This design was run with modified .lib files in place of the original ASAP7 PDK's. Gate delays, capacitances and power were changed (see the excerpt below), so these are not the results of the original ASAP7. The PDK's .lef, .gds and wire RC files are unchanged.

File: src/rtl/kc705_ethernet_axi_rx_frame_parser_pkg.sv
// Shared types and constants for the KC705 Ethernet RX command-frame parser.
package kc705_eth_rx_pkg;

  typedef enum logic [2:0] {
    SYNC,
    IDLE,
    HEADER,
    SIZE,
    COUNTER,
    DATA,
    DRAIN
  } state_t;

  localparam int HDR_LEN_NOVLAN = 14;
  localparam int HDR_LEN_VLAN   = 18;

  localparam logic [47:0] BCAST_MAC = 48'hffff_ffff_ffff;

endpackage

File: src/rtl/kc705_ethernet_axi_rx_frame_parser_if.sv
// RX byte stream (from TEMAC) and packed payload stream (to command FIFO).
// slave = the parser; master = the TEMAC / FIFO side that drives it.
interface kc705_ethernet_axi_rx_frame_parser_if #(
  parameter int OUT_BYTES = 4
);
  logic [7:0]             rx_axis_tdata;
  logic                   rx_axis_tvalid;
  logic                   rx_axis_tlast;
  logic                   rx_axis_tready;
  logic [8*OUT_BYTES-1:0] m_axis_tdata;
  logic [OUT_BYTES-1:0]   m_axis_tkeep;
  logic                   m_axis_tvalid;
  logic                   m_axis_tlast;
  logic                   m_axis_tready;

  modport slave (
    input  rx_axis_tdata, rx_axis_tvalid, rx_axis_tlast, m_axis_tready,
    output rx_axis_tready, m_axis_tdata, m_axis_tkeep, m_axis_tvalid, m_axis_tlast
  );

  modport master (
    output rx_axis_tdata, rx_axis_tvalid, rx_axis_tlast, m_axis_tready,
    input  rx_axis_tready, m_axis_tdata, m_axis_tkeep, m_axis_tvalid, m_axis_tlast
  );
endinterface

File: src/rtl/kc705_ethernet_axi_rx_frame_parser_byte_packer.sv
// Packs payload bytes into OUT_BYTES-wide words behind a single output register.
module kc705_eth_rx_byte_packer #(
  parameter int OUT_BYTES = 4
) (
  input  logic                   axi_tclk,
  input  logic                   axi_treset,
  input  logic                   in_valid,
  input  logic [7:0]             in_data,
  input  logic                   in_last,
  output logic                   in_ready,
  output logic [8*OUT_BYTES-1:0] out_data,
  output logic [OUT_BYTES-1:0]   out_keep,
  output logic                   out_valid,
  output logic                   out_last,
  input  logic                   out_ready
);
  localparam int FW = (OUT_BYTES > 1) ? $clog2(OUT_BYTES) : 1;

  logic [FW-1:0]          fill;
  logic [8*OUT_BYTES-1:0] acc;
  logic [8*OUT_BYTES-1:0] word;
  logic [OUT_BYTES-1:0]   keep;
  logic                   full;

  assign in_ready = !out_valid || out_ready;
  assign full     = (fill == FW'(OUT_BYTES - 1));

  // NOTE: every signal assigned in always_comb gets a default first so no latch is inferred.
  always_comb begin
    word = acc;
    word[8*fill +: 8] = in_data;
    keep = '0;
    for (int i = 0; i < OUT_BYTES; i++) keep[i] = (i <= int'(fill));
  end

  // NOTE: sequential state uses non-blocking assignments only, so all flops update together.
  always_ff @(posedge axi_tclk or posedge axi_treset) begin
    if (axi_treset) begin
      fill      <= '0;
      acc       <= '0;
      out_data  <= '0;
      out_keep  <= '0;
      out_valid <= 1'b0;
      out_last  <= 1'b0;
    end else begin
      if (out_valid && out_ready) out_valid <= 1'b0;
      if (in_valid) begin
        if (full || in_last) begin
          out_data  <= word;
          out_keep  <= keep;
          out_last  <= in_last;
          out_valid <= 1'b1;
          acc       <= '0;
          fill      <= '0;
        end else begin
          acc  <= word;
          fill <= fill + FW'(1);
        end
      end
    end
  end
endmodule

File: src/rtl/kc705_ethernet_axi_rx_frame_parser.sv
// Ethernet command-frame parser: header/size/counter fields, packed payload, metadata, stats.
// Optional destination-address filter enabled by defining RX_ADDR_FILTER_EN.
module kc705_ethernet_axi_rx_frame_parser
  import kc705_eth_rx_pkg::*;
#(
  parameter logic [47:0] DEST_ADDR    = 48'hda0102030405,
  parameter logic [15:0] MAX_SIZE     = 16'd1500,
  parameter bit          ENABLE_VLAN  = 1'b0,
  parameter int          PKT_SIZE_LEN = 2,
  parameter int          PKT_CTR_LEN  = 2,
  parameter int          OUT_BYTES    = 4
) (
  input  logic                      axi_tclk,
  input  logic                      axi_treset,
  input  logic                      enable_rx_decode,
  kc705_ethernet_axi_rx_frame_parser_if.slave axis,
  output logic                      meta_valid,
  output logic [8*PKT_SIZE_LEN-1:0] meta_pkt_size,
  output logic [8*PKT_CTR_LEN-1:0]  meta_pkt_counter,
  output logic [47:0]               meta_src_mac,
  output logic                      seq_err,
  output logic                      frame_err,
  output logic [31:0]               stat_frames_ok,
  output logic [31:0]               stat_frames_dropped
);
  localparam int SW = 8 * PKT_SIZE_LEN;
  localparam int CW = 8 * PKT_CTR_LEN;
  localparam logic [7:0] HDR_LEN = ENABLE_VLAN ? 8'(HDR_LEN_VLAN) : 8'(HDR_LEN_NOVLAN);
`ifdef RX_ADDR_FILTER_EN
  localparam bit FILTER_EN = 1'b1;
`else
  localparam bit FILTER_EN = 1'b0;
`endif

  state_t        state;
  logic          running;
  logic [7:0]    byte_cnt;
  logic [47:0]   dst_mac, src_mac, dst_next, src_next;
  logic [SW-1:0] pkt_size, size_next, data_cnt;
  logic [CW-1:0] ctr_shift, ctr_next, seq_ref;
  logic          seq_ref_valid;
  logic          packer_ready, xfer, data_xfer, last_payload, pack_last, dst_ok;

  // tready stays low through reset and the first cycle after it.
  assign axis.rx_axis_tready = running && (state != DATA || packer_ready);
  assign xfer         = axis.rx_axis_tvalid && axis.rx_axis_tready;
  assign data_xfer    = xfer && (state == DATA);
  assign last_payload = (data_cnt == pkt_size - SW'(1));
  assign pack_last    = last_payload || axis.rx_axis_tlast;
  assign dst_next     = {dst_mac[39:0], axis.rx_axis_tdata};
  assign src_next     = {src_mac[39:0], axis.rx_axis_tdata};
  assign size_next    = SW'({pkt_size, axis.rx_axis_tdata});
  assign ctr_next     = CW'({ctr_shift, axis.rx_axis_tdata});
  assign dst_ok       = (dst_next == DEST_ADDR) || (dst_next == BCAST_MAC);

  always_ff @(posedge axi_tclk or posedge axi_treset) begin
    if (axi_treset) begin
      state               <= SYNC;
      running             <= 1'b0;
      byte_cnt            <= '0;
      dst_mac             <= '0;
      src_mac             <= '0;
      pkt_size            <= '0;
      ctr_shift           <= '0;
      data_cnt            <= '0;
      seq_ref             <= '0;
      seq_ref_valid       <= 1'b0;
      meta_valid          <= 1'b0;
      meta_pkt_size       <= '0;
      meta_pkt_counter    <= '0;
      meta_src_mac        <= '0;
      seq_err             <= 1'b0;
      frame_err           <= 1'b0;
      stat_frames_ok      <= '0;
      stat_frames_dropped <= '0;
    end else begin
      running    <= 1'b1;
      meta_valid <= 1'b0;
      seq_err    <= 1'b0;
      frame_err  <= 1'b0;
      // A frame ending anywhere before the payload is a runt.
      if (xfer && axis.rx_axis_tlast &&
          ((state inside {HEADER, SIZE, COUNTER}) || (state == IDLE && enable_rx_decode))) begin
        stat_frames_dropped <= stat_frames_dropped + 32'd1;
        frame_err           <= 1'b1;
        state               <= IDLE;
      end else begin
        case (state)
          SYNC: if (!axis.rx_axis_tvalid || (xfer && axis.rx_axis_tlast)) state <= IDLE;
          IDLE: if (xfer) begin
            if (!enable_rx_decode) begin
              if (!axis.rx_axis_tlast) state <= DRAIN;
            end else begin
              dst_mac  <= dst_next;
              byte_cnt <= 8'd1;
              state    <= HEADER;
            end
          end
          HEADER: if (xfer) begin
            if (byte_cnt < 8'd6) dst_mac <= dst_next;
            else if (byte_cnt < 8'd12) src_mac <= src_next;
            byte_cnt <= byte_cnt + 8'd1;
            if (FILTER_EN && byte_cnt == 8'd5 && !dst_ok) begin
              stat_frames_dropped <= stat_frames_dropped + 32'd1;
              state               <= DRAIN;
            end else if (byte_cnt == HDR_LEN - 8'd1) begin
              byte_cnt <= '0;
              state    <= SIZE;
            end
          end
          SIZE: if (xfer) begin
            pkt_size <= size_next;
            byte_cnt <= byte_cnt + 8'd1;
            if (byte_cnt == 8'(PKT_SIZE_LEN - 1)) begin
              byte_cnt <= '0;
              state    <= COUNTER;
            end
          end
          COUNTER: if (xfer) begin
            ctr_shift <= ctr_next;
            byte_cnt  <= byte_cnt + 8'd1;
            if (byte_cnt == 8'(PKT_CTR_LEN - 1)) begin
              byte_cnt         <= '0;
              data_cnt         <= '0;
              meta_valid       <= 1'b1;
              meta_pkt_size    <= pkt_size;
              meta_pkt_counter <= ctr_next;
              meta_src_mac     <= src_mac;
              seq_err          <= seq_ref_valid && (ctr_next != seq_ref + CW'(1));
              seq_ref          <= ctr_next;
              seq_ref_valid    <= 1'b1;
              if (64'(pkt_size) > 64'(MAX_SIZE)) begin
                stat_frames_dropped <= stat_frames_dropped + 32'd1;
                state               <= DRAIN;
              end else if (pkt_size == '0) begin
                stat_frames_ok <= stat_frames_ok + 32'd1;
                state          <= DRAIN;
              end else begin
                state <= DATA;
              end
            end
          end
          DATA: if (data_xfer) begin
            data_cnt <= data_cnt + SW'(1);
            if (last_payload) begin
              stat_frames_ok <= stat_frames_ok + 32'd1;
              state          <= axis.rx_axis_tlast ? IDLE : DRAIN;
            end else if (axis.rx_axis_tlast) begin
              stat_frames_dropped <= stat_frames_dropped + 32'd1;
              frame_err           <= 1'b1;
              state               <= IDLE;
            end
          end
          DRAIN: if (xfer && axis.rx_axis_tlast) state <= IDLE;
          default: state <= SYNC;
        endcase
      end
    end
  end

  kc705_eth_rx_byte_packer #(.OUT_BYTES(OUT_BYTES)) u_packer (
    .axi_tclk  (axi_tclk),
    .axi_treset(axi_treset),
    .in_valid  (data_xfer),
    .in_data   (axis.rx_axis_tdata),
    .in_last   (pack_last),
    .in_ready  (packer_ready),
    .out_data  (axis.m_axis_tdata),
    .out_keep  (axis.m_axis_tkeep),
    .out_valid (axis.m_axis_tvalid),
    .out_last  (axis.m_axis_tlast),
    .out_ready (axis.m_axis_tready)
  );
endmodule

File: src/flat_wrapper.sv
// flat-port wrapper written by rule: the top's interface ports become plain ports
module kc705_ethernet_axi_rx_frame_parser_flat import kc705_eth_rx_pkg::*;
#(
  parameter logic [47:0] DEST_ADDR    = 48'hda0102030405,
  parameter logic [15:0] MAX_SIZE     = 16'd1500,
  parameter bit          ENABLE_VLAN  = 1'b0,
  parameter int          PKT_SIZE_LEN = 2,
  parameter int          PKT_CTR_LEN  = 2,
  parameter int          OUT_BYTES    = 4
)
  (axi_tclk, axi_treset, enable_rx_decode, meta_valid, meta_pkt_size, meta_pkt_counter, meta_src_mac, seq_err, frame_err, stat_frames_ok, stat_frames_dropped, axis_rx_axis_tdata, axis_rx_axis_tvalid, axis_rx_axis_tlast, axis_m_axis_tready, axis_rx_axis_tready, axis_m_axis_tdata, axis_m_axis_tkeep, axis_m_axis_tvalid, axis_m_axis_tlast);
  kc705_ethernet_axi_rx_frame_parser_if #(.OUT_BYTES(OUT_BYTES)) axis_i ();
  input  logic axi_tclk;
  input  logic axi_treset;
  input  logic enable_rx_decode;
  output logic meta_valid;
  output logic [8*PKT_SIZE_LEN-1:0] meta_pkt_size;
  output logic [8*PKT_CTR_LEN-1:0] meta_pkt_counter;
  output logic [47:0] meta_src_mac;
  output logic seq_err;
  output logic frame_err;
  output logic [31:0] stat_frames_ok;
  output logic [31:0] stat_frames_dropped;
  input wire logic [$bits(axis_i.rx_axis_tdata)-1:0] axis_rx_axis_tdata;
  input wire logic [$bits(axis_i.rx_axis_tvalid)-1:0] axis_rx_axis_tvalid;
  input wire logic [$bits(axis_i.rx_axis_tlast)-1:0] axis_rx_axis_tlast;
  input wire logic [$bits(axis_i.m_axis_tready)-1:0] axis_m_axis_tready;
  output wire logic [$bits(axis_i.rx_axis_tready)-1:0] axis_rx_axis_tready;
  output wire logic [$bits(axis_i.m_axis_tdata)-1:0] axis_m_axis_tdata;
  output wire logic [$bits(axis_i.m_axis_tkeep)-1:0] axis_m_axis_tkeep;
  output wire logic [$bits(axis_i.m_axis_tvalid)-1:0] axis_m_axis_tvalid;
  output wire logic [$bits(axis_i.m_axis_tlast)-1:0] axis_m_axis_tlast;
  assign axis_i.rx_axis_tdata = axis_rx_axis_tdata;
  assign axis_i.rx_axis_tvalid = axis_rx_axis_tvalid;
  assign axis_i.rx_axis_tlast = axis_rx_axis_tlast;
  assign axis_i.m_axis_tready = axis_m_axis_tready;
  assign axis_rx_axis_tready = axis_i.rx_axis_tready;
  assign axis_m_axis_tdata = axis_i.m_axis_tdata;
  assign axis_m_axis_tkeep = axis_i.m_axis_tkeep;
  assign axis_m_axis_tvalid = axis_i.m_axis_tvalid;
  assign axis_m_axis_tlast = axis_i.m_axis_tlast;
  kc705_ethernet_axi_rx_frame_parser #(.DEST_ADDR(DEST_ADDR), .MAX_SIZE(MAX_SIZE), .ENABLE_VLAN(ENABLE_VLAN), .PKT_SIZE_LEN(PKT_SIZE_LEN), .PKT_CTR_LEN(PKT_CTR_LEN), .OUT_BYTES(OUT_BYTES)) u_core (.axi_tclk(axi_tclk), .axi_treset(axi_treset), .enable_rx_decode(enable_rx_decode), .axis(axis_i), .meta_valid(meta_valid), .meta_pkt_size(meta_pkt_size), .meta_pkt_counter(meta_pkt_counter), .meta_src_mac(meta_src_mac), .seq_err(seq_err), .frame_err(frame_err), .stat_frames_ok(stat_frames_ok), .stat_frames_dropped(stat_frames_dropped));
endmodule
File: config.mk
export PLATFORM = asap7
export DESIGN_NAME = kc705_ethernet_axi_rx_frame_parser_flat
export DESIGN_NICKNAME = d
export VERILOG_FILES = /design/src/rtl/kc705_ethernet_axi_rx_frame_parser_pkg.sv /design/src/rtl/kc705_ethernet_axi_rx_frame_parser_if.sv /design/src/rtl/kc705_ethernet_axi_rx_frame_parser_byte_packer.sv /design/src/rtl/kc705_ethernet_axi_rx_frame_parser.sv /design/src/flat_wrapper.sv
export SDC_FILE = /design/constraint.sdc
export NUM_CORES = 1
export LEC_CHECK = 0
export BC_NLDM_LIB_FILES = /design/modified/asap7sc7p5t_AO_RVT_FF_nldm_211120.lib /design/modified/asap7sc7p5t_INVBUF_RVT_FF_nldm_220122.lib /design/modified/asap7sc7p5t_OA_RVT_FF_nldm_211120.lib /design/modified/asap7sc7p5t_SIMPLE_RVT_FF_nldm_211120.lib /design/modified/asap7sc7p5t_SEQ_RVT_FF_nldm_220123.lib
export BUFFER_PORTS_ARGS = -buffer_cell BUFx3_ASAP7_75t_R
export CAP_MARGIN = 30
export CORE_MARGIN = 1.5
export CORE_UTILIZATION = 30
export CORNER = BC
export DETAILED_ROUTE_END_ITERATION = 16
export SLEW_MARGIN = 30
export SYNTH_ARGS = -nofsm -noshare
export SYNTH_HDL_FRONTEND = slang
export SYNTH_SLANG_ARGS = --single-unit
File: constraint.sdc
# times in ps, capacitances in fF
create_clock -name axi_tclk -period 2300 [get_ports axi_tclk]
set_clock_uncertainty 5 [all_clocks]
set_input_delay 115 -clock axi_tclk [delete_from_list [all_inputs] [get_ports axi_tclk]]
set_output_delay 115 -clock axi_tclk [all_outputs]
set_load 1 [all_outputs]
File: asap7_excerpts/config.mk
# Excerpt of asap7/config.mk
# A value set with ?= is a default, which the design's own settings replace.
export DONT_USE_CELLS          = *x1p*_ASAP7* *xp*_ASAP7*
export DONT_USE_CELLS          += SDF* ICG*
export IO_PLACER_H             ?= M4
export IO_PLACER_V             ?= M5
export PLACE_DENSITY ?= 0.60
export MIN_ROUTING_LAYER       ?= M2
export MIN_CLK_ROUTING_LAYER   ?= M4
export MAX_ROUTING_LAYER       ?= M7
File: asap7_excerpts/tech.lef
# Excerpt of asap7/lef/asap7_tech_1x_201209.lef
LAYER M1
  TYPE ROUTING ;
  DIRECTION VERTICAL ;
  PITCH 0.036 ;
  WIDTH 0.018 ;
END M1
LAYER M2
  TYPE ROUTING ;
  DIRECTION HORIZONTAL ;
  WIDTH 0.018 ;
  PITCH 0.045 0.036 ;
END M2
LAYER M3
  TYPE ROUTING ;
  DIRECTION VERTICAL ;
  PITCH 0.036 ;
  WIDTH 0.018 ;
END M3
LAYER M4
  TYPE ROUTING ;
  DIRECTION HORIZONTAL ;
  PITCH 0.048 ;
  WIDTH 0.024 ;
END M4
LAYER M5
  TYPE ROUTING ;
  DIRECTION VERTICAL ;
  PITCH 0.048 ;
  WIDTH 0.024 ;
END M5
LAYER M6
  TYPE ROUTING ;
  DIRECTION HORIZONTAL ;
  PITCH 0.064 ;
  WIDTH 0.032 ;
END M6
LAYER M7
  TYPE ROUTING ;
  DIRECTION VERTICAL ;
  PITCH 0.064 ;
  WIDTH 0.032 ;
  TYPE ROUTING ;
  DIRECTION VERTICAL ;
END M7
# Excerpt of asap7/lef/asap7sc7p5t_28_R_1x_220121a.lef
SITE asap7sc7p5t
  CLASS CORE ;
  SIZE 0.054 BY 0.270 ;
END asap7sc7p5t
File: asap7_excerpts/setRC.tcl
# Excerpt of asap7/setRC.tcl
# kohm/um and fF/um, for estimates until the routed wires are extracted.
set_layer_rc -layer M2 -resistance 4.62311E-02 -capacitance 1.84542E-01
set_layer_rc -layer M3 -resistance 3.63251E-02 -capacitance 1.53955E-01
set_layer_rc -layer M4 -resistance 2.03083E-02 -capacitance 1.89434E-01
set_layer_rc -layer M5 -resistance 1.93005E-02 -capacitance 1.71593E-01
set_layer_rc -layer M6 -resistance 1.18619E-02 -capacitance 1.76146E-01
set_layer_rc -layer M7 -resistance 1.25311E-02 -capacitance 1.47030E-01
set_wire_rc -signal -resistance 3.23151E-02 -capacitance 1.73323E-01
set_wire_rc -clock -resistance 5.13971E-02 -capacitance 1.44549E-01
File: asap7_excerpts/modified/cells.lib
/* modified .lib: these are not the original PDK's values */
/* Excerpt of the modified library that the flow read. Cells: for some kinds of gate, the type with
   the most instances after synthesis of run 1. Some cells of the worst setup path after synthesis
   of run 1 are included. Some of that path's arcs have their delay table, with only the index
   points near the path's slews and loads. Further tables are examples, with their first few index
   points only. All files have the units and conditions of the first. Other cells, attributes and
   tables are omitted. */
/* /design/modified/asap7sc7p5t_AO_RVT_FF_nldm_211120.lib (modified) */
library (asap7sc7p5t_AO_RVT_FF_nldm_211120) {
  delay_model : table_lookup;
  capacitive_load_unit (1,ff);
  leakage_power_unit : "1pW";
  time_unit : "1ps";
  voltage_unit : "1V";
  input_threshold_pct_fall : 50;
  input_threshold_pct_rise : 50;
  nom_voltage : 0.77;
  output_threshold_pct_fall : 50;
  output_threshold_pct_rise : 50;
  slew_lower_threshold_pct_fall : 10;
  slew_lower_threshold_pct_rise : 10;
  slew_upper_threshold_pct_fall : 90;
  slew_upper_threshold_pct_rise : 90;
  lu_table_template (delay_template_7x7_x1) {
    variable_1 : input_net_transition;
    variable_2 : total_output_net_capacitance;
  }
  cell (AOI21x1_ASAP7_75t_R) {
    area : 0.11664;
    leakage_power () {
      value : 53.3231;
    }
    pin (Y) {
      direction : output;
      function : "(!A1 * !B) + (!A2 * !B)";
      timing () {
        related_pin : "A1";
        timing_sense : negative_unate;
        timing_type : combinational;
        cell_rise (delay_template_7x7_x1) {
          index_1 ("5, 10, 20");
          index_2 ("0.36, 0.72, 1.44");
          values ( \
            "7.04241, 8.26516, 10.5949", \
            "8.15185, 9.51118, 11.8813", \
            "9.66976, 11.235, 14.0294" \
          );
        }
      }
    }
    pin (A1) {
      direction : input;
      capacitance : 0.905047;
    }
    pin (A2) {
      direction : input;
      capacitance : 0.795532;
    }
    pin (B) {
      direction : input;
      capacitance : 0.906383;
    }
  }
}
/* /design/modified/asap7sc7p5t_INVBUF_RVT_FF_nldm_220122.lib (modified) */
library (asap7sc7p5t_INVBUF_RVT_FF_nldm_211120) {
  lu_table_template (delay_template_7x7_x1) {
    variable_1 : input_net_transition;
    variable_2 : total_output_net_capacitance;
  }
  cell (BUFx2_ASAP7_75t_R) {
    area : 0.0729;
    leakage_power () {
      value : 70.4527;
    }
    pin (Y) {
      direction : output;
      function : "A";
    }
    pin (A) {
      direction : input;
      capacitance : 0.525108;
    }
  }
  cell (BUFx6f_ASAP7_75t_R) {
    area : 0.1458;
    pin (Y) {
      direction : output;
      function : "A";
      timing () {
        related_pin : "A";
        timing_sense : positive_unate;
        timing_type : combinational;
        cell_fall (delay_template_7x7_x1) {
          index_1 ("10, 20");
          index_2 ("5.76, 11.52, 23.04");
          values ( \
            "14.8343, 17.5676, 22.3711", \
            "17.9039, 20.5871, 25.388" \
          );
        }
      }
    }
    pin (A) {
      direction : input;
      capacitance : 1.21318;
    }
  }
  cell (INVx1_ASAP7_75t_R) {
    area : 0.04374;
    leakage_power () {
      value : 29.3546;
    }
    pin (Y) {
      direction : output;
      function : "!A";
      timing () {
        related_pin : "A";
        timing_sense : negative_unate;
        timing_type : combinational;
        cell_rise (delay_template_7x7_x1) {
          index_1 ("5, 10");
          index_2 ("0.72, 1.44, 2.88");
          values ( \
            "7.1558, 9.8767, 15.2047", \
            "9.19217, 12.1936, 17.4976" \
          );
        }
      }
    }
    pin (A) {
      direction : input;
      capacitance : 0.540136;
    }
  }
}
/* /design/modified/asap7sc7p5t_OA_RVT_FF_nldm_211120.lib (modified) */
library (asap7sc7p5t_OA_RVT_FF_nldm_211120) {
  lu_table_template (delay_template_7x7_x1) {
    variable_1 : input_net_transition;
    variable_2 : total_output_net_capacitance;
  }
  power_lut_template (power_template_7x7_x1) {
    variable_1 : input_transition_time;
    variable_2 : total_output_net_capacitance;
  }
  cell (OA21x2_ASAP7_75t_R) {
    area : 0.10206;
    leakage_power () {
      value : 101.818;
    }
    pin (Y) {
      direction : output;
      function : "(A1 * B) + (A2 * B)";
      timing () {
        related_pin : "A1";
        timing_sense : positive_unate;
        timing_type : combinational;
        cell_rise (delay_template_7x7_x1) {
          index_1 ("5, 10, 20");
          index_2 ("1.44, 2.88, 5.76");
          values ( \
            "22.2499, 25.85, 32.0164", \
            "24.329, 27.9298, 34.0915", \
            "28.3151, 31.8788, 38.028" \
          );
        }
      }
      internal_power () {
        related_pin : "B";
        when : "(!A1 * A2)";
        rise_power (power_template_7x7_x1) {
          index_1 ("5, 10");
          index_2 ("1.44, 2.88");
          values ( \
            "0.371448, 0.388638", \
            "0.361355, 0.377404" \
          );
        }
      }
    }
    pin (A1) {
      direction : input;
      capacitance : 0.445217;
    }
    pin (A2) {
      direction : input;
      capacitance : 0.466913;
    }
    pin (B) {
      direction : input;
      capacitance : 0.458151;
    }
  }
}
/* /design/modified/asap7sc7p5t_SIMPLE_RVT_FF_nldm_211120.lib (modified) */
library (asap7sc7p5t_SIMPLE_RVT_FF_nldm_250407) {
  lu_table_template (delay_template_7x7) {
    variable_1 : input_net_transition;
    variable_2 : total_output_net_capacitance;
  }
  power_lut_template (power_template_7x7) {
    variable_1 : input_transition_time;
    variable_2 : total_output_net_capacitance;
  }
  cell (AND2x2_ASAP7_75t_R) {
    area : 0.08748;
    cell_leakage_power : 69.456;
    leakage_power () {
      value : 69.456;
    }
    pin (Y) {
      direction : output;
      function : "(A * B)";
      timing () {
        related_pin : "A";
        timing_sense : positive_unate;
        timing_type : combinational;
        cell_rise (delay_template_7x7) {
          index_1 ("5, 10, 20");
          index_2 ("1.44, 2.88, 5.76");
          values ( \
            "18.7645, 21.9776, 27.5201", \
            "20.017, 23.227, 28.7622", \
            "22.2523, 25.4793, 31.0309" \
          );
        }
      }
    }
    pin (A) {
      direction : input;
      capacitance : 0.435456;
    }
    pin (B) {
      direction : input;
      capacitance : 0.444298;
    }
  }
  cell (NAND2x1_ASAP7_75t_R) {
    area : 0.08748;
    cell_leakage_power : 50.3857;
    leakage_power () {
      value : 50.3857;
    }
    pin (Y) {
      direction : output;
      function : "(!A) + (!B)";
      timing () {
        related_pin : "A";
        timing_sense : negative_unate;
        timing_type : combinational;
        cell_rise (delay_template_7x7) {
          index_1 ("5, 10");
          index_2 ("0.72, 1.44, 2.88");
          values ( \
            "12.7957, 16.0994, 22.5213", \
            "15.5001, 18.8235, 25.2892" \
          );
        }
      }
    }
    pin (A) {
      direction : input;
      capacitance : 0.755286;
    }
    pin (B) {
      direction : input;
      capacitance : 0.756385;
    }
  }
  cell (NOR2x1_ASAP7_75t_R) {
    area : 0.08748;
    cell_leakage_power : 28.4412;
    leakage_power () {
      value : 28.4412;
    }
    pin (Y) {
      direction : output;
      function : "(!A * !B)";
      timing () {
        related_pin : "A";
        timing_sense : negative_unate;
        timing_type : combinational;
        cell_rise (delay_template_7x7) {
          index_1 ("5, 10, 20");
          index_2 ("0.72, 1.44");
          values ( \
            "8.85511, 11.3205", \
            "10.4457, 12.9898", \
            "12.4948, 15.5281" \
          );
        }
      }
    }
    pin (A) {
      direction : input;
      capacitance : 1.12212;
    }
    pin (B) {
      direction : input;
      capacitance : 1.13732;
    }
  }
  cell (OR3x1_ASAP7_75t_R) {
    area : 0.08748;
    cell_leakage_power : 69.8944;
    leakage_power () {
      value : 69.8944;
    }
    pin (Y) {
      direction : output;
      function : "(A) + (B) + (C)";
    }
    pin (A) {
      direction : input;
      capacitance : 0.653695;
    }
    pin (B) {
      direction : input;
      capacitance : 0.613187;
    }
    pin (C) {
      direction : input;
      capacitance : 0.646268;
    }
  }
  cell (OR3x2_ASAP7_75t_R) {
    area : 0.10206;
    pin (Y) {
      direction : output;
      function : "(A) + (B) + (C)";
      timing () {
        related_pin : "B";
        timing_sense : positive_unate;
        timing_type : combinational;
        cell_fall (delay_template_7x7) {
          index_1 ("10, 20, 40");
          index_2 ("2.88, 5.76, 11.52");
          values ( \
            "35.1354, 41.0848, 51.0788", \
            "37.9538, 43.9067, 53.9009", \
            "43.2757, 49.2991, 59.318" \
          );
        }
      }
    }
    pin (A) {
      direction : input;
      capacitance : 0.654571;
    }
    pin (B) {
      direction : input;
      capacitance : 0.613134;
    }
    pin (C) {
      direction : input;
      capacitance : 0.643408;
    }
  }
  cell (OR4x1_ASAP7_75t_R) {
    area : 0.10206;
    pin (Y) {
      direction : output;
      function : "(A) + (B) + (C) + (D)";
      timing () {
        related_pin : "B";
        timing_sense : positive_unate;
        timing_type : combinational;
        cell_fall (delay_template_7x7) {
          index_1 ("5, 10");
          index_2 ("0.72, 1.44, 2.88");
          values ( \
            "29.9093, 33.542, 39.4662", \
            "31.1041, 34.7272, 40.6505" \
          );
        }
      }
      timing () {
        related_pin : "D";
        timing_sense : positive_unate;
        timing_type : combinational;
        cell_fall (delay_template_7x7) {
          index_1 ("5, 10, 20, 40");
          index_2 ("0.72, 1.44, 2.88");
          values ( \
            "32.1015, 35.7274, 41.6582", \
            "33.1032, 36.7265, 42.651", \
            "35.001, 38.6342, 44.5585", \
            "37.9956, 41.7059, 47.7156" \
          );
        }
      }
    }
    pin (A) {
      direction : input;
      capacitance : 0.65693;
    }
    pin (B) {
      direction : input;
      capacitance : 0.613645;
    }
    pin (C) {
      direction : input;
      capacitance : 0.612334;
    }
    pin (D) {
      direction : input;
      capacitance : 0.630443;
    }
  }
  cell (OR4x2_ASAP7_75t_R) {
    area : 0.11664;
    pin (Y) {
      direction : output;
      function : "(A) + (B) + (C) + (D)";
      timing () {
        related_pin : "C";
        timing_sense : positive_unate;
        timing_type : combinational;
        cell_fall (delay_template_7x7) {
          index_1 ("10, 20, 40");
          index_2 ("1.44, 2.88");
          values ( \
            "40.3737, 44.5014", \
            "42.5527, 46.6788", \
            "46.8079, 50.9422" \
          );
        }
      }
    }
    pin (A) {
      direction : input;
      capacitance : 0.656953;
    }
    pin (B) {
      direction : input;
      capacitance : 0.61397;
    }
    pin (C) {
      direction : input;
      capacitance : 0.611683;
    }
    pin (D) {
      direction : input;
      capacitance : 0.629715;
    }
  }
  cell (TIEHIx1_ASAP7_75t_R) {
    area : 0.04374;
    cell_leakage_power : 0.536205;
    leakage_power () {
      value : 0.536205;
    }
    pin (H) {
      direction : output;
      function : "1";
    }
  }
  cell (XNOR2x1_ASAP7_75t_R) {
    area : 0.17496;
    pin (Y) {
      direction : output;
      function : "(A * B) + (!A * !B)";
      timing () {
        related_pin : "B";
        timing_sense : non_unate;
        timing_type : combinational;
        cell_rise (delay_template_7x7) {
          index_1 ("10, 20");
          index_2 ("0.72, 1.44");
          values ( \
            "10.263, 12.5387", \
            "12.3696, 15.026" \
          );
        }
      }
    }
    pin (A) {
      direction : input;
      capacitance : 1.16004;
    }
    pin (B) {
      direction : input;
      capacitance : 1.17248;
    }
  }
  cell (XNOR2x2_ASAP7_75t_R) {
    area : 0.16038;
    cell_leakage_power : 155.909;
    leakage_power () {
      value : 155.909;
    }
    pin (Y) {
      direction : output;
      function : "(A * B) + (!A * !B)";
      internal_power () {
        related_pin : "B";
        rise_power (power_template_7x7) {
          index_1 ("5, 10");
          index_2 ("1.44, 2.88");
          values ( \
            "1.96033, 1.99126", \
            "1.9416, 1.97069" \
          );
        }
      }
    }
    pin (A) {
      direction : input;
      capacitance : 0.746746;
    }
    pin (B) {
      direction : input;
      capacitance : 0.699895;
    }
  }
}
/* /design/modified/asap7sc7p5t_SEQ_RVT_FF_nldm_220123.lib (modified) */
library (asap7sc7p5t_SEQ_RVT_FF_nldm_220123) {
  lu_table_template (delay_template_7x7) {
    variable_1 : input_net_transition;
    variable_2 : total_output_net_capacitance;
  }
  power_lut_template (passive_power_template_7x1) {
    variable_1 : input_transition_time;
  }
  cell (DFFASRHQNx1_ASAP7_75t_R) {
    area : 0.37908;
    leakage_power () {
      value : 228.805;
    }
    pin (QN) {
      direction : output;
      function : "IQN";
      timing () {
        related_pin : "CLK";
        timing_sense : non_unate;
        timing_type : rising_edge;
        cell_fall (delay_template_7x7) {
          index_1 ("5, 10");
          index_2 ("2.88, 5.76");
          values ( \
            "62.6538, 75.5625", \
            "64.7146, 77.6194" \
          );
        }
      }
    }
    pin (CLK) {
      direction : input;
      capacitance : 0.518247;
      internal_power () {
        when : "(!D * !RESETN * !SETN * !QN)";
        rise_power (passive_power_template_7x1) {
          index_1 ("5, 10");
          values ( \
            "0.645585, 0.636244" \
          );
        }
      }
    }
    pin (D) {
      direction : input;
      capacitance : 0.642132;
    }
    pin (RESETN) {
      direction : input;
      capacitance : 0.826996;
    }
    pin (SETN) {
      direction : input;
      capacitance : 1.19939;
    }
    ff (IQN,IQNN) {
      clear : "!SETN";
      clocked_on : "CLK";
      next_state : "!D";
      preset : "!RESETN";
    }
  }
}
(results with the modified .lib)
### Word level (Yosys, flattened, before mapping)

Index checks and enable logic that the tools add are counted.
Widths: inputs -> output; s select.

* logic and storage cells: 174
* bits of input ports: 14
* output and inout bits: 186
* bits in registers: 320

* equality and inequality tests: 37
* shifts and indexed selects: 2
* $add $sub $neg: 8
* bitwise gates (word level): 2
* magnitude comparators: 6
* reductions and logical operators: 33
* mux-type cells: 64

Operators with widths (number)
* $mux 32: 14
* $pmux 32 s2: 2
* $add 32x1->32 const B: 2
* $mux 3: 17
* $mux 16: 3
* $mux 8: 6
* $neg 5->34: 1
* $shift 8x34->32 const A: 1
* $shiftx 8x34->32: 1
* $add 16x1->16 const B: 2
* $bwmux 32: 1
* $pmux 16 s2: 1
* $pmux 8 s3: 1
* $ne 3x3->1 const B: 7
* $pmux 3 s7: 1
* $eq 16x16->1: 1
* $gt 16x11->1 const B: 1
* $logic_not 16->1: 1
* $mux 1: 16
* $ne 16x16->1: 1
* $sub 16x1->16 const B: 1
* $ne 3x2->1 const B: 5
* $ne 2x1->1 const B: 6
* $reduce_and 12->1: 1
* 32 further kinds: 59

### Longest topological paths before layout

Gate-level depths: netlist of run 1.

* depth after elaboration: 10
* gate-level depth with buffers: 13
* mapped depth without buffers: 8

### Modules after synthesis

From an unflattened synthesis of run 1, not the netlist that was laid out.

* cell total of the unflattened synthesis: 1579
* area, all modules: 237.392 sq um

By module, submodules not included
* kc705_ethernet_axi_rx_frame_parser: times used 1, area an instance 186.347 sq um, cells each 1227, sequential area each 94.012 sq um
* kc705_eth_rx_byte_packer: times used 1, area an instance 51.045 sq um, cells each 352, sequential area each 27.294 sq um

### Worst setup path after synthesis of run 1

OpenSTA, ideal clock, no wires.

* path kind: reg-to-reg
* start: reg u_core.stat_frames_dropped[1]
* end: reg u_core.stat_frames_dropped[31]
* clock period less this slack: 413.9 ps
* stages on the path, launching flop included: 10
* path slack: 1886.1 ps
* data required time: 2274.2 ps
* data arrival time: 388.1 ps
* library setup time: 20.8 ps
* path buffers: 1
* path through: DFFASRHQNx1 OR5x2 OR3x2 OR4x2 OR3x2 OR4x1 BUFx6f OR4x1 OR4x1 XNOR2x1

* word-level cells in the longest chain between the ends: 6
* elaborated cells on any way between the ends: 9
* classes of those cells: 1 x add/sub; 8 x mux

Ends and longest elaborated chain
* start, declared: RTL line kc705_ethernet_axi_rx_frame_parser.sv:24 `output logic [31:0] stat_frames_dropped`
* start signal, assigned: RTL line kc705_ethernet_axi_rx_frame_parser.sv:84 `stat_frames_dropped <= stat_frames_dropped + 32'd1;`
* start signal, assigned: RTL line kc705_ethernet_axi_rx_frame_parser.sv:104 `stat_frames_dropped <= stat_frames_dropped + 32'd1;`
* start signal, assigned: RTL line kc705_ethernet_axi_rx_frame_parser.sv:133 `stat_frames_dropped <= stat_frames_dropped + 32'd1;`
* $add 32x1->32 *: RTL line kc705_ethernet_axi_rx_frame_parser.sv:84, kc705_ethernet_axi_rx_frame_parser.sv:133, kc705_ethernet_axi_rx_frame_parser.sv:149
* $mux 32, on equally long branches: RTL line kc705_ethernet_axi_rx_frame_parser.sv:148, kc705_ethernet_axi_rx_frame_parser.sv:132
* $mux 32, on equally long branches: RTL line kc705_ethernet_axi_rx_frame_parser.sv:145, kc705_ethernet_axi_rx_frame_parser.sv:122
* $mux 32, on equally long branches: RTL line kc705_ethernet_axi_rx_frame_parser.sv:143, kc705_ethernet_axi_rx_frame_parser.sv:119
* $pmux 32 s2: RTL line kc705_ethernet_axi_rx_frame_parser.sv:88 `case (state)`
* $mux 32 *: RTL line kc705_ethernet_axi_rx_frame_parser.sv:82 `if (xfer && axis.rx_axis_tlast &&`

Every way passes the cells marked *; elsewhere a longest branch is shown, timed or not. The select of a mux whose other input is x is not followed.
A chain may end at the register's enable or synchronous reset.

### Worst setup path in the final report of run 1

* start: reg u_core.state[0]
* end: reg u_core.meta_src_mac[45]

* word-level cells in the longest chain between the ends: 8
* elaborated cells on any way between the ends: 15
* classes of those cells: 5 x eq/ne; 1 x bitwise; 9 x reduce/logical

Ends and longest elaborated chain
* start, declared: RTL line kc705_ethernet_axi_rx_frame_parser.sv:35 `state_t state;`
* start signal, assigned: RTL line kc705_ethernet_axi_rx_frame_parser.sv:147 `state <= axis.rx_axis_tlast ? IDLE : DRAIN;`
* $ne 3x3->1: RTL line kc705_ethernet_axi_rx_frame_parser.sv:45 `assign axis.rx_axis_tready = running && (state != DATA || packer_ready);`
* $logic_or 1x1->1: RTL line kc705_ethernet_axi_rx_frame_parser.sv:45
* $logic_and 1x1->1: RTL line kc705_ethernet_axi_rx_frame_parser.sv:45
* $logic_and 1x1->1: RTL line kc705_ethernet_axi_rx_frame_parser.sv:46 `assign xfer = axis.rx_axis_tvalid && axis.rx_axis_tready;`
* $logic_and 1x1->1 (2 in a row): RTL line kc705_ethernet_axi_rx_frame_parser.sv:82
* $not 1->1 (no source line)
* $reduce_and 4->1 (no source line) *
* end signal, assigned: RTL line kc705_ethernet_axi_rx_frame_parser.sv:128 `meta_src_mac <= src_mac;`
* end, declared: RTL line kc705_ethernet_axi_rx_frame_parser.sv:20 `output logic [47:0] meta_src_mac,`

Every way passes the cells marked *; elsewhere a longest branch is shown, timed or not.

### Cells and area after synthesis of run 1, for the excerpt's cell types

Instances and area
* DFFASRHQNx1: number 320, area of all instances 121.306 sq um
* INVx1: number 227, area of all instances 9.929 sq um
* OA21x2: number 122, area of all instances 12.451 sq um
* NAND2x1: number 118, area of all instances 10.323 sq um
* AND2x2: number 103, area of all instances 9.010 sq um
* BUFx2: number 74, area of all instances 5.395 sq um
* XNOR2x2: number 69, area of all instances 11.066 sq um
* OR3x1: number 67, area of all instances 5.861 sq um
* AOI21x1: number 59, area of all instances 6.882 sq um
* NOR2x1: number 37, area of all instances 3.237 sq um
* OR4x1: number 31, area of all instances 3.164 sq um
* XNOR2x1: number 8, area of all instances 1.400 sq um
* OR4x2: number 6, area of all instances 0.700 sq um
* OR3x2: number 3, area of all instances 0.306 sq um
* BUFx6f: number 1, area of all instances 0.146 sq um
* TIEHIx1: number 1, area of all instances 0.044 sq um
* types not in the excerpt (26): number 282, area of all instances 33.957 sq um
* total: number 1528, area of all instances 235.175 sq um

### Cell delays on the worst setup path before layout of run 1

OpenSTA, ideal clock, no wires.

* path kind: reg-to-reg
* clock arrival at the launching flip-flop: 0.0 ps

Arc by arc
* DFFASRHQNx1: arc CLK->QN, edges rise->fall, input transition 0.0 ps, output load 3.80 fF, cell delay 64.7 ps
* OR5x2: arc B->Y, edges fall->fall, input transition 41.8 ps, output load 3.84 fF, cell delay 60.6 ps
* OR3x2: arc B->Y, edges fall->fall, input transition 26.1 ps, output load 3.89 fF, cell delay 41.7 ps
* OR4x2: arc C->Y, edges fall->fall, input transition 20.9 ps, output load 2.42 fF, cell delay 45.5 ps
* OR3x2: arc C->Y, edges fall->fall, input transition 18.6 ps, output load 2.68 fF, cell delay 36.9 ps
* OR4x1: arc D->Y, edges fall->fall, input transition 17.4 ps, output load 1.21 fF, cell delay 37.0 ps
* BUFx6f: arc A->Y, edges fall->fall, input transition 16.5 ps, output load 6.16 fF, cell delay 17.0 ps
* OR4x1: arc B->Y, edges fall->fall, input transition 8.8 ps, output load 1.85 fF, cell delay 36.1 ps
* OR4x1: arc D->Y, edges fall->fall, input transition 19.9 ps, output load 1.17 fF, cell delay 37.3 ps
* XNOR2x1: arc B->Y, edges fall->rise, input transition 15.8 ps, output load 0.64 fF, cell delay 11.2 ps

* data arrival time: 388.1 ps
* data required time: 2274.2 ps
* path slack: 1886.1 ps

(results with the modified .lib)
==> flow_summary.toml, run 1 <==
[logic_synthesis]
ys.flop_type = "DFFASRHQNx1"
synth_comb_area_leader = "simple AND/OR/NAND/NOR gates"
synth.yosys.seq_area_share_pct = 51.6
synth_area_per_cell_sq_um = 0.154
synthXorXnorAreaFrac_pct = 6.46
ys_ff_latch = 320
synth_cell_types = 42
syn_inst = 1528
synth_fa_ha_area_share_pct = 0
synth_top_area_share_pct = 51.6
synth_top_area_cell = "DFFASRHQNx1"
yosys_warnings = 1
yosys-top-cells-area = "DFFASRHQNx1 52%, OA21x2 5.3%, XNOR2x2 4.7%, NAND2x1 4.4%, INVx1 4.2%"
async_flop_share_pct = 100
synth-simple-area-share_pct = 18.3
syn_area_sq_um = 235
synth-compound-area-share_pct = 16.8
synthTopCellsByCount = "320 x DFFASRHQNx1, 227 x INVx1, 122 x OA21x2"
yosysMostFrequentCell = "DFFASRHQNx1"

[pwr]
power_frac_seq_pct = 51.0
p_leak_uw = 0.130
power.switching_uw = 217
p_clk_share_pct = 21.0
comb_power_share_pct = 28.0
switching_share_pct = 21.9
p_int_uw = 772
power_density_mw_per_mm2 = 3540
max-vdd-ir-drop_mv = 1.05

[worst_setup_path]
path_common_cell = "OR3x1"
rrSetupSlack_ps = 1657
reg2reg_to = "u_core.meta_src_mac[45]"
start_kind = "flop"
cp_cell_sequence = "INVx1 -> AND4x1 -> OR3x1 -> OR3x1 -> OR2x2 -> INVx3 -> BUFx3 -> NAND2x1 -> OA21x2"
critical_path_arrival_ps = 685
cp_max_fo = 77
crit_type = "flop to flop"
slowest_stage = "OR3x1"
cp-end-kind = "flop"
reg2reg_depth = 9
critical_path_required_ps = 2341
slowest_delay_ps = 85
crit_start = "u_core.state[0]"
crit_end = "u_core.meta_src_mac[45]"
rr_startpoint = "u_core.state[0]"

[sta]
worst_pin_slew_ps = 211
rsz0062_at_grt = "false"
finalSetupTns_ps = 0
hold_viol_final = 0
fin_crit_ps = 643
setup_violations = 0
fmax_mhz = 1550
fin_crit_sh_pct = 28.0
final_max_slew_viol_count = 0
slew_headroom_pct = 34.0

[placed_design]
dp.final_hpwl_mm = 3.81
port_buffers = 199
postPlaceCellArea_sq_um = 270
place.gp.congestion = 0.540

[grt]
grt_pass1_vias = 13800
grt_first_pass_wirelength_mm = 8.06
track_usage_pct = 6.42
overflow = 0
grt_max_degree = 112

[final_layout]
stdcell_area_sq_um = 279
nets = 2018
antennaDiodeCount = 0
area_delta_synth_final_pct = 18.8
multi_input_area_sq_um = 97.8
drive_above_1_share_pct = 30.1
final-seq-area_sq_um = 121
final_core_util_pct = 35.9
n_fill_cell = 3626

[routing]
vias = 15300
drc = 0
wl_per_cell_um = 2.31
drt_iter0_drc = 419
wl_mm = 5.26
ant_nets = 0
via_per_inst = 6.72
wl_m4_um = 450
dr.pass1.iters = 4
m3WireLength_mm = 2.63
wirelength_m2_mm = 2.05

[clock_network]
cts_sinks = 320
numCtsBuffers = 21
clockBufferDepth = 3
cts_tree = "built"
cts_hold_buf = 0
clk_pin_slew_ps = 13
h-tree-depth = 1
insertion_delay_ps = 69
ctsResizeCount = 0
root_buffer = "BUFx8"
postCtsSetupBuffers = 0

[floorplanning]
die_area_sq_um = 961
start_util_pct = 30.2
ios = 200
die_y_um = 31.0
die_w_um = 31.0
core_sq_um = 778
fp-row-count = 103

[outcome]
status = "complete, no violations"

[hold_path]
hold_class = "input port to async pin"

[job]
cap_violations = 0
==> worst max-delay path, delay by kind of cell, from the launching register on <==
kind                   cells  cell delay [ps]
flip-flops                 1               81
AND/OR/NAND/NOR            5              269
buffers and inverters      3              190
AO/OA/AOI/OAI              1               28
==> per-stage QoR <==
stage               setup WS [ps]  std cells  power (uW)  hold WS, ps
finish                       1657       2274         989         43.4
global route                 1625       2274        1010         38.8
CTS                          1678       2271         994         39.8
detailed placement           1671       2236         789         45.6
global placement             1678       2230         786         44.9
floorplan                    1326       1848         740         43.2
==> power by group through the flow <==
stage | Combinational [uW] | Clock (uW) | Sequential [uW]
finish | 277 | 208 | 504
global route | 289 | 218 | 507
CTS | 278 | 212 | 505
detailed placement | 277 | 0 | 512
global placement | 274 | 0 | 512
floorplan | 228 | 0 | 512
==> metal layers <==
metal  vias to the layer above  GRT usage (%)  part of all wire (%)
M7                           -              0                     0
M6                           0              0                     0
M5                           0          0.899                   2.5
M4                         157           2.29                   8.6
M3                         716           13.4                    50
M2                        8789           14.7                    39
M1                        5613              -                     -
==> placed cells by master, fill, tap and decap left out, types with 5 or more instances in the layout <==
cell type and n:
AND2x2 103, AND3x1 29, AND4x1 17, AO21x1 54, AO32x1 6, AOI211x1 32
AOI21x1 59, BUFx16f 23, BUFx3 204, BUFx6f 5, DFFASRHQNx1 320, INVx1 225
INVx3 5, NAND2x1 118, NOR2x1 37, OA211x2 5, OA21x2 122, OAI21x1 28
OAI22x1 24, OR2x2 16, OR3x1 66, OR3x4 5, OR4x1 31, OR4x2 6
OR5x1 19, TIEHIx1 321, XNOR2x1 8, XNOR2x2 69, XOR2x2 17
==> state kept, by name, indices dropped and copies added (netlist names), 16 cells and up <==
| register | flops |
|---|---|
| u_core.data_cnt | 16 |
| u_core.meta_pkt_counter | 16 |
| u_core.meta_pkt_size | 16 |
| u_core.meta_src_mac | 48 |
| u_core.pkt_size | 16 |
| u_core.src_mac | 48 |
| u_core.stat_frames_dropped | 32 |
| u_core.stat_frames_ok | 32 |
| u_core.u_packer.acc | 32 |
| u_core.u_packer.out_data | 32 |
==> cell type report <==
| cell class | count | share of cell area [%] |
|---|---|---|
| clock buffer | 22 | 2.28 |
| clock inverter | 13 | 0.751 |
| inverter | 227 | 3.57 |
| multi-input combinational | 898 | 35.0 |
| sequential | 320 | 43.4 |
| tap | 258 | 2.69 |
| tie | 321 | 5.02 |
| timing repair buffer | 215 | 7.30 |
==> kinds of logic after synthesis <==
family,after synthesis
buffers and inverters,309
and+or+nand+nor,463
DFF,320
AOI/OAI and AO/OA,341
other,1
xor gates and xnor gates,94
==> how the worst min path moves through the flow <==
stage / start / depth (start not counted) / to / slack [ps]
6_report: axi_treset / 2 / u_core.meta_src_mac[45] / 43
3_3_place_gp: u_core.u_packer.out_keep[3] / 1 / u_core.u_packer.out_keep[3] / 45
2_1_floorplan: u_core.u_packer.out_keep[3] / 1 / u_core.u_packer.out_keep[3] / 43
3_5_place_dp: u_core.u_packer.out_keep[3] / 1 / u_core.u_packer.out_keep[3] / 46
4_1_cts: axi_treset / 2 / u_core.src_mac[28] / 40
5_1_grt: axi_treset / 2 / u_core.src_mac[45] / 39
Note: power is estimated with default switching activity, not from simulation.
==> run 2, diff against run 1 <==
- ABC_AREA: unset -> 1
- clock period: 2300 -> 660 ps (I/O delays scaled with it)
(results with the modified .lib)
==> run 2 against run 1 <==
Combinational power increased to 4.9 times the previous value; sequential power increased to 3.5 times the previous value; global-route usage increased by 0.065 points; via count increased by 17%; register-to-register slack got worse by 1500 ps; routed wire length increased by 12%; worst setup slack got worse by 1500 ps; cell area increased by 11%; fmax increased by 26%; largest power group unchanged.
==> flow_summary.toml, run 2 <==
[sta]
fmax_mhz = 1950
fin_crit_ps = 512
slew_headroom_pct = 32.7
finalSetupTns_ps = 0
final_max_slew_viol_count = 0
fin_hold_ws_ps = 5.46
setup_violations = 0
worst_pin_slew_ps = 215
fin_crit_sh_pct = 77.5
rsz0062_at_grt = "false"
hold_viol_final = 0

[final_layout]
reg_top3 = "u_core.meta_src_mac (48), u_core.src_mac (48)"
antennaDiodeCount = 0
final_core_util_pct = 35.2
area_delta_synth_final_pct = 16.4
final_cells = 2704
n_fill_cell = 4217
nets = 2429
final_cell_mix = "326 x INVx1, 321 x TIEHIx1, 320 x DFFASRHQNx1, 277 x NOR2x1, 214 x BUFx3"
final-seq-area_sq_um = 121
layout_commonest_cell = "INVx1"
multi_input_area_sq_um = 123
drive_above_1_share_pct = 22.0

[worst_setup_path]
crit_type = "flop to flop"
rr_startpoint = "u_core.state[1]"
critical_path_arrival_ps = 554
critical_path_required_ps = 703
cp_max_fo = 64
cp-end-kind = "flop"
slowest_delay_ps = 77
reg2reg_to = "u_core.meta_src_mac[42]"
rrSetupSlack_ps = 148
slowest_stage = "DFFASRHQNx1"
start_kind = "flop"
cp_cell_sequence = "INVx3 -> NOR2x2 -> NAND2x2 -> INVx4 -> AOI21x1 -> AND2x4 -> INVx2 -> AO21x2 -> NOR2x2 -> AND2x4 -> BUFx3 -> OA21x2"
reg2reg_depth = 12

[logic_synthesis]
synth_top_area_share_pct = 45.4
yosys_warnings = 1
syn_area_sq_um = 267
syn_inst = 1907
synthTopCellsByCount = "327 x INVx1, 320 x DFFASRHQNx1, 277 x NOR2x1"
yosys-top-cells-area = "DFFASRHQNx1 45%, NOR2x1 9.1%, AO21x1 6.7%, INVx1 5.3%, XOR2x2 5.3%"
synth_top_area_cell = "DFFASRHQNx1"
yosysMostFrequentCell = "INVx1"
async_flop_share_pct = 100
ys_ff_latch = 320
synth.yosys.seq_area_share_pct = 45.4
synth_cell_types = 41
ys.flop_type = "DFFASRHQNx1"
synth_area_per_cell_sq_um = 0.140

[grt]
grt_pass1_vias = 16400
m2_usage_pct = 16.0
grt_first_pass_wirelength_mm = 9.17
busiest_layer = "M2"
overflow = 0
grt_max_degree = 107
gr-usage-m3_pct = 13.0
grt_use_m4_pct = 1.64
track_usage_pct = 6.49

[placed_design]
port_buffers = 199
placedCellCount = 2639
dp.final_hpwl_mm = 4.27
place.gp.congestion = 0.553

[routing]
drt_iter0_drc = 406
wl_mm = 5.91
wirelength_m2_mm = 2.43
dr.pass1.iters = 4
m3WireLength_mm = 2.86
drc = 0
via_per_inst = 6.58
ant_nets = 0
wl_m4_um = 473
wl_per_cell_um = 2.18
vias = 17800

[clock_network]
cts_sinks = 320
cts_hold_buf = 27
clk_pin_slew_ps = 13
numCtsBuffers = 21
insertion_delay_ps = 72
ctsResizeCount = 0
clockBufferDepth = 3
postCtsSetupBuffers = 0
root_buffer = "BUFx8"
h-tree-depth = 1
cts_tree = "built"

[pwr]
p_leak_uw = 0.148
max-vdd-ir-drop_mv = 3.91
power_density_mw_per_mm2 = 12400

[outcome]
status = "complete, no violations"

[hold_path]
hold_path.startpoint = "axis_rx_axis_tdata[3]"
hold_depth = 4
hold_class = "input port to flop"
hold_path_end = "u_core.pkt_size[3]"

[job]
cap_violations = 0

[floorplanning]
ios = 200
die_y_um = 32.9
die_w_um = 32.9
core_sq_um = 885
die_area_sq_mm = 0.00108
start_util_pct = 30.2
fp-row-count = 110
==> run 2: changes by cell type after synthesis, sizes merged, moves of 27 or more <==
cell | before | now
NOR2 | 37 | 286
XOR2 | 17 | 89
AND2 | 103 | 34
NAND2 | 121 | 152
OA21 | 122 | 53
OR4 | 37 | 9
OR3 | 75 | 1
AO21 | 54 | 207
INV | 227 | 334
XNOR2 | 77 | 7
AND3 | 29 | 56
OAI21 | 28 | 106
==> run 2: how the worst max path moves through the flow <==
stage / from / slack, ps / depth (start not counted) / endpoint
after floorplan: axi_treset / 200 / 1 / u_core.byte_cnt[0]
after global placement: u_core.state[1] / 160 / 12 / u_core.meta_src_mac[46]
after detailed placement: u_core.state[1] / 152 / 12 / u_core.meta_src_mac[46]
after CTS: u_core.state[1] / 150 / 12 / u_core.meta_src_mac[42]
after global routing: u_core.state[1] / 128 / 13 / u_core.meta_src_mac[41]
final: u_core.state[1] / 148 / 12 / u_core.meta_src_mac[42]
==> run 2: power by group <==
| part | internal (uW) | total [uW] | switching, uW |
|---|---|---|---|
| clock network | 443 | 723 | 280 |
| registers | 1640 | 1780 | 144 |
| logic | 781 | 1360 | 579 |
| total | 2860 | 3860 | 1000 |
==> run 2: final cells by class <==
cell class / count / share of cell area [%]
multi-input cells: 1167 / 39.5
inverters: 334 / 4.76
tie cells: 321 / 4.51
clock buffers: 23 / 2.07
clock inverters: 13 / 0.501
flip-flops and latches: 320 / 39.0
well taps: 276 / 2.58
repair buffers: 250 / 7.10
==> run 2: kinds of logic after synthesis <==
logic type | count (synthesis) | synth area share (%)
DFF | 320 | 45.4
buffers and inverters | 419 | 8.65
and+or+nand+nor | 580 | 20.8
other | 1 | 0.0164
xor gates and xnor gates | 96 | 5.76
AOI/OAI and AO/OA | 491 | 19.5
==> run 2: metrics by stage <==
stage | worst slack, ps | area [sq um] | power, uW
2_1_floorplan | 200 | 281 | 2960
3_3_place_gp | 160 | 301 | 3160
3_5_place_dp | 152 | 301 | 3170
4_1_cts | 150 | 311 | 3890
5_1_grt | 128 | 311 | 3980
6_report | 148 | 311 | 3860
==> run 2: worst max-delay path, delay by kind of cell, from the launching register on <==
| family | cells | cell delay (ps) |
|---|---|---|
| flip-flops | 1 | 77 |
| AO/OA/AOI/OAI | 3 | 86 |
| AND/OR/NAND/NOR | 5 | 200 |
| buffers and inverters | 4 | 95 |
==> run 2: routing by layer <==
metal / share of wire [%] / vias to the layer above
M1: - / 6679
M2: 41 / 10200
M3: 48 / 840
M4: 8.0 / 129
M5: 2.5 / 2
M6: 0 / 0
M7: 0 / -
==> run 3, diff against run 2 <==
- clock period: 660 -> 469 ps (I/O delays scaled with it)
(results with the modified .lib)
==> run 3 against run 2 <==
Die area did not move; cell area up 1.2%; via count grew 0.76%; global-route usage up 0.15 points; critical path depth is 1 higher; flip-flop and latch count unchanged; first-iteration DRC count grew 5.7%; final cell count up 1.5%; critical endpoint is now u_core.stat_frames_ok[19]; clock power rose by 40%; sequential power grew 39%; register-to-register slack worse by 120 ps.
==> flow_summary.toml, run 3 (same netlist as run 2, synthesis figures left out) <==
[clock_network]
clk_pin_slew_ps = 13
ctsResizeCount = 0
cts_sinks = 320
numCtsBuffers = 21
clockBufferDepth = 3
insertion_delay_ps = 69
cts_tree = "built"
h-tree-depth = 1
root_buffer = "BUFx8"

[floorplanning]
start_util_pct = 30.2
core_sq_um = 885
die_area_sq_mm = 0.00108
die_y_um = 32.9
die_w_um = 32.9
fp-row-count = 110
ios = 200

[sta]
fmax_mhz = 2280
rsz0062_at_grt = "false"
final_max_slew_viol_count = 0
setup_violations = 0
layout_setup_ws_ps = 31.3
finalSetupTns_ps = 0
worst_pin_slew_ps = 146
slew_headroom_pct = 54.4
fin_crit_ps = 438
fin_crit_sh_pct = 93.3
hold_viol_final = 0

[final_layout]
drive_above_1_share_pct = 23.2
final_core_util_pct = 35.6
final_cell_mix = "326 x INVx1, 321 x TIEHIx1, 320 x DFFASRHQNx1, 277 x NOR2x1, 226 x BUFx3"
final-seq-area_sq_um = 121
area_delta_synth_final_pct = 17.8
reg_top3 = "u_core.meta_src_mac (48), u_core.src_mac (48)"
multi_input_area_sq_um = 123
n_fill_cell = 4209
layout_commonest_cell = "INVx1"
nets = 2469
antennaDiodeCount = 0

[routing]
wl_per_cell_um = 2.19
vias = 17900
via_per_inst = 6.54
drt_iter0_drc = 429
dr.pass1.iters = 4
drc = 0
ant_nets = 0
wl_mm = 6.02

[pwr]
power.switching_uw = 1420
p_leak_uw = 0.151
p_int_uw = 4070
power_density_mw_per_mm2 = 17400
comb_power_share_pct = 36.3
switching_share_pct = 25.9
p_clk_share_pct = 18.5
max-vdd-ir-drop_mv = 5.92
power_frac_seq_pct = 45.2

[job]
cap_violations = 0

[worst_setup_path]
start_kind = "flop"
critical_path_arrival_ps = 477
crit_type = "flop to flop"
cp_max_fo = 18
rrSetupSlack_ps = 31
cp-end-kind = "flop"
critical_path_required_ps = 508

[placed_design]
place.gp.congestion = 0.568
dp_slack_ps = 25.4
port_buffers = 199
dp.final_hpwl_mm = 4.37

[grt]
grt_first_pass_wirelength_mm = 9.36
overflow = 0
track_usage_pct = 6.64
grt_max_degree = 78
grt_pass1_vias = 16700

[outcome]
status = "complete, no violations"

[hold_path]
hold_class = "input port to flop"
==> run 3: power by group through the flow <==
stage | Combinational (uW) | Clock, uW | Sequential (uW)
final | 1990 | 1010 | 2480
after global routing | 2090 | 1060 | 2500
after CTS | 2000 | 1030 | 2490
after detailed placement | 1970 | 0 | 2530
after global placement | 1960 | 0 | 2520
after floorplan | 1650 | 0 | 2520
==> run 3: final timing paths <==
| kind | startpoint | endpoint | cells past startpoint |
|---|---|---|---|
| min reg2reg | u_core.u_packer.out_keep[3] | u_core.u_packer.out_keep[3] | 1 |
| max in group asynchronous | axi_treset | u_core.stat_frames_ok[24] | 9 |
| max reg2reg | u_core.pkt_size[0] | u_core.stat_frames_ok[19] | 13 |
| min in group asynchronous | axi_treset | u_core.meta_src_mac[39] | 7 |
| max | u_core.pkt_size[0] | u_core.stat_frames_ok[19] | 13 |
| min | enable_rx_decode | u_core.state[2] | 7 |
==> run 3: critical path, cell delays in order (launching register included) <==
cell	delay, ps
DFFASRHQNx1	73
NAND2x2	40
NOR2x2	33
NAND2x2	34
NOR2x2	24
NOR2x1	15
NAND2x1	20
NAND2x2	20
NAND2x2	15
NOR2x2	17
NAND2x1	22
AO21x1	36
BUFx3	32
OAI21x1	21
==> run 3: stage by stage <==
step	instances	hold slack (ps)	cell area, sq um	power [uW]
floorplan	2227	20.6	281	4170
global placement	2657	41.1	303	4480
detailed placement	2657	41.1	303	4500
CTS	2741	0.195	314	5520
global route	2745	1.21	315	5650
finish	2745	4.13	315	5490
==> run 3: final cells by class <==
cell class | count | area share [%]
multi-input combinational | 1167 | 39.1
timing repair buffer | 290 | 8.25
clock inverter | 12 | 0.379
tap | 276 | 2.55
tie | 321 | 4.46
inverter | 334 | 4.71
clock buffer | 25 | 2.09
sequential | 320 | 38.5
==> run 3: routing by layer <==
layer  wire length (um)  share of wire [%]  vias to the layer above  global-route usage, %
M7                    0                  0                        -                      0
M6                    0                  0                        0                      0
M5                  127                2.1                        2                  0.837
M4                  465                7.7                      125                   1.51
M3                 2970                 49                      819                   13.7
M2                 2460                 41                    10200                   16.2
M1                    -                  -                     6760                      -
==> run 3: repair_timing <==
action / 4_1_cts / 5_1_grt
setup buffers: 0 / 1
hold buffers: 47 / 2
setup endpoints to repair: 0 / 12
endpoints found under the hold margin: 132 / 16
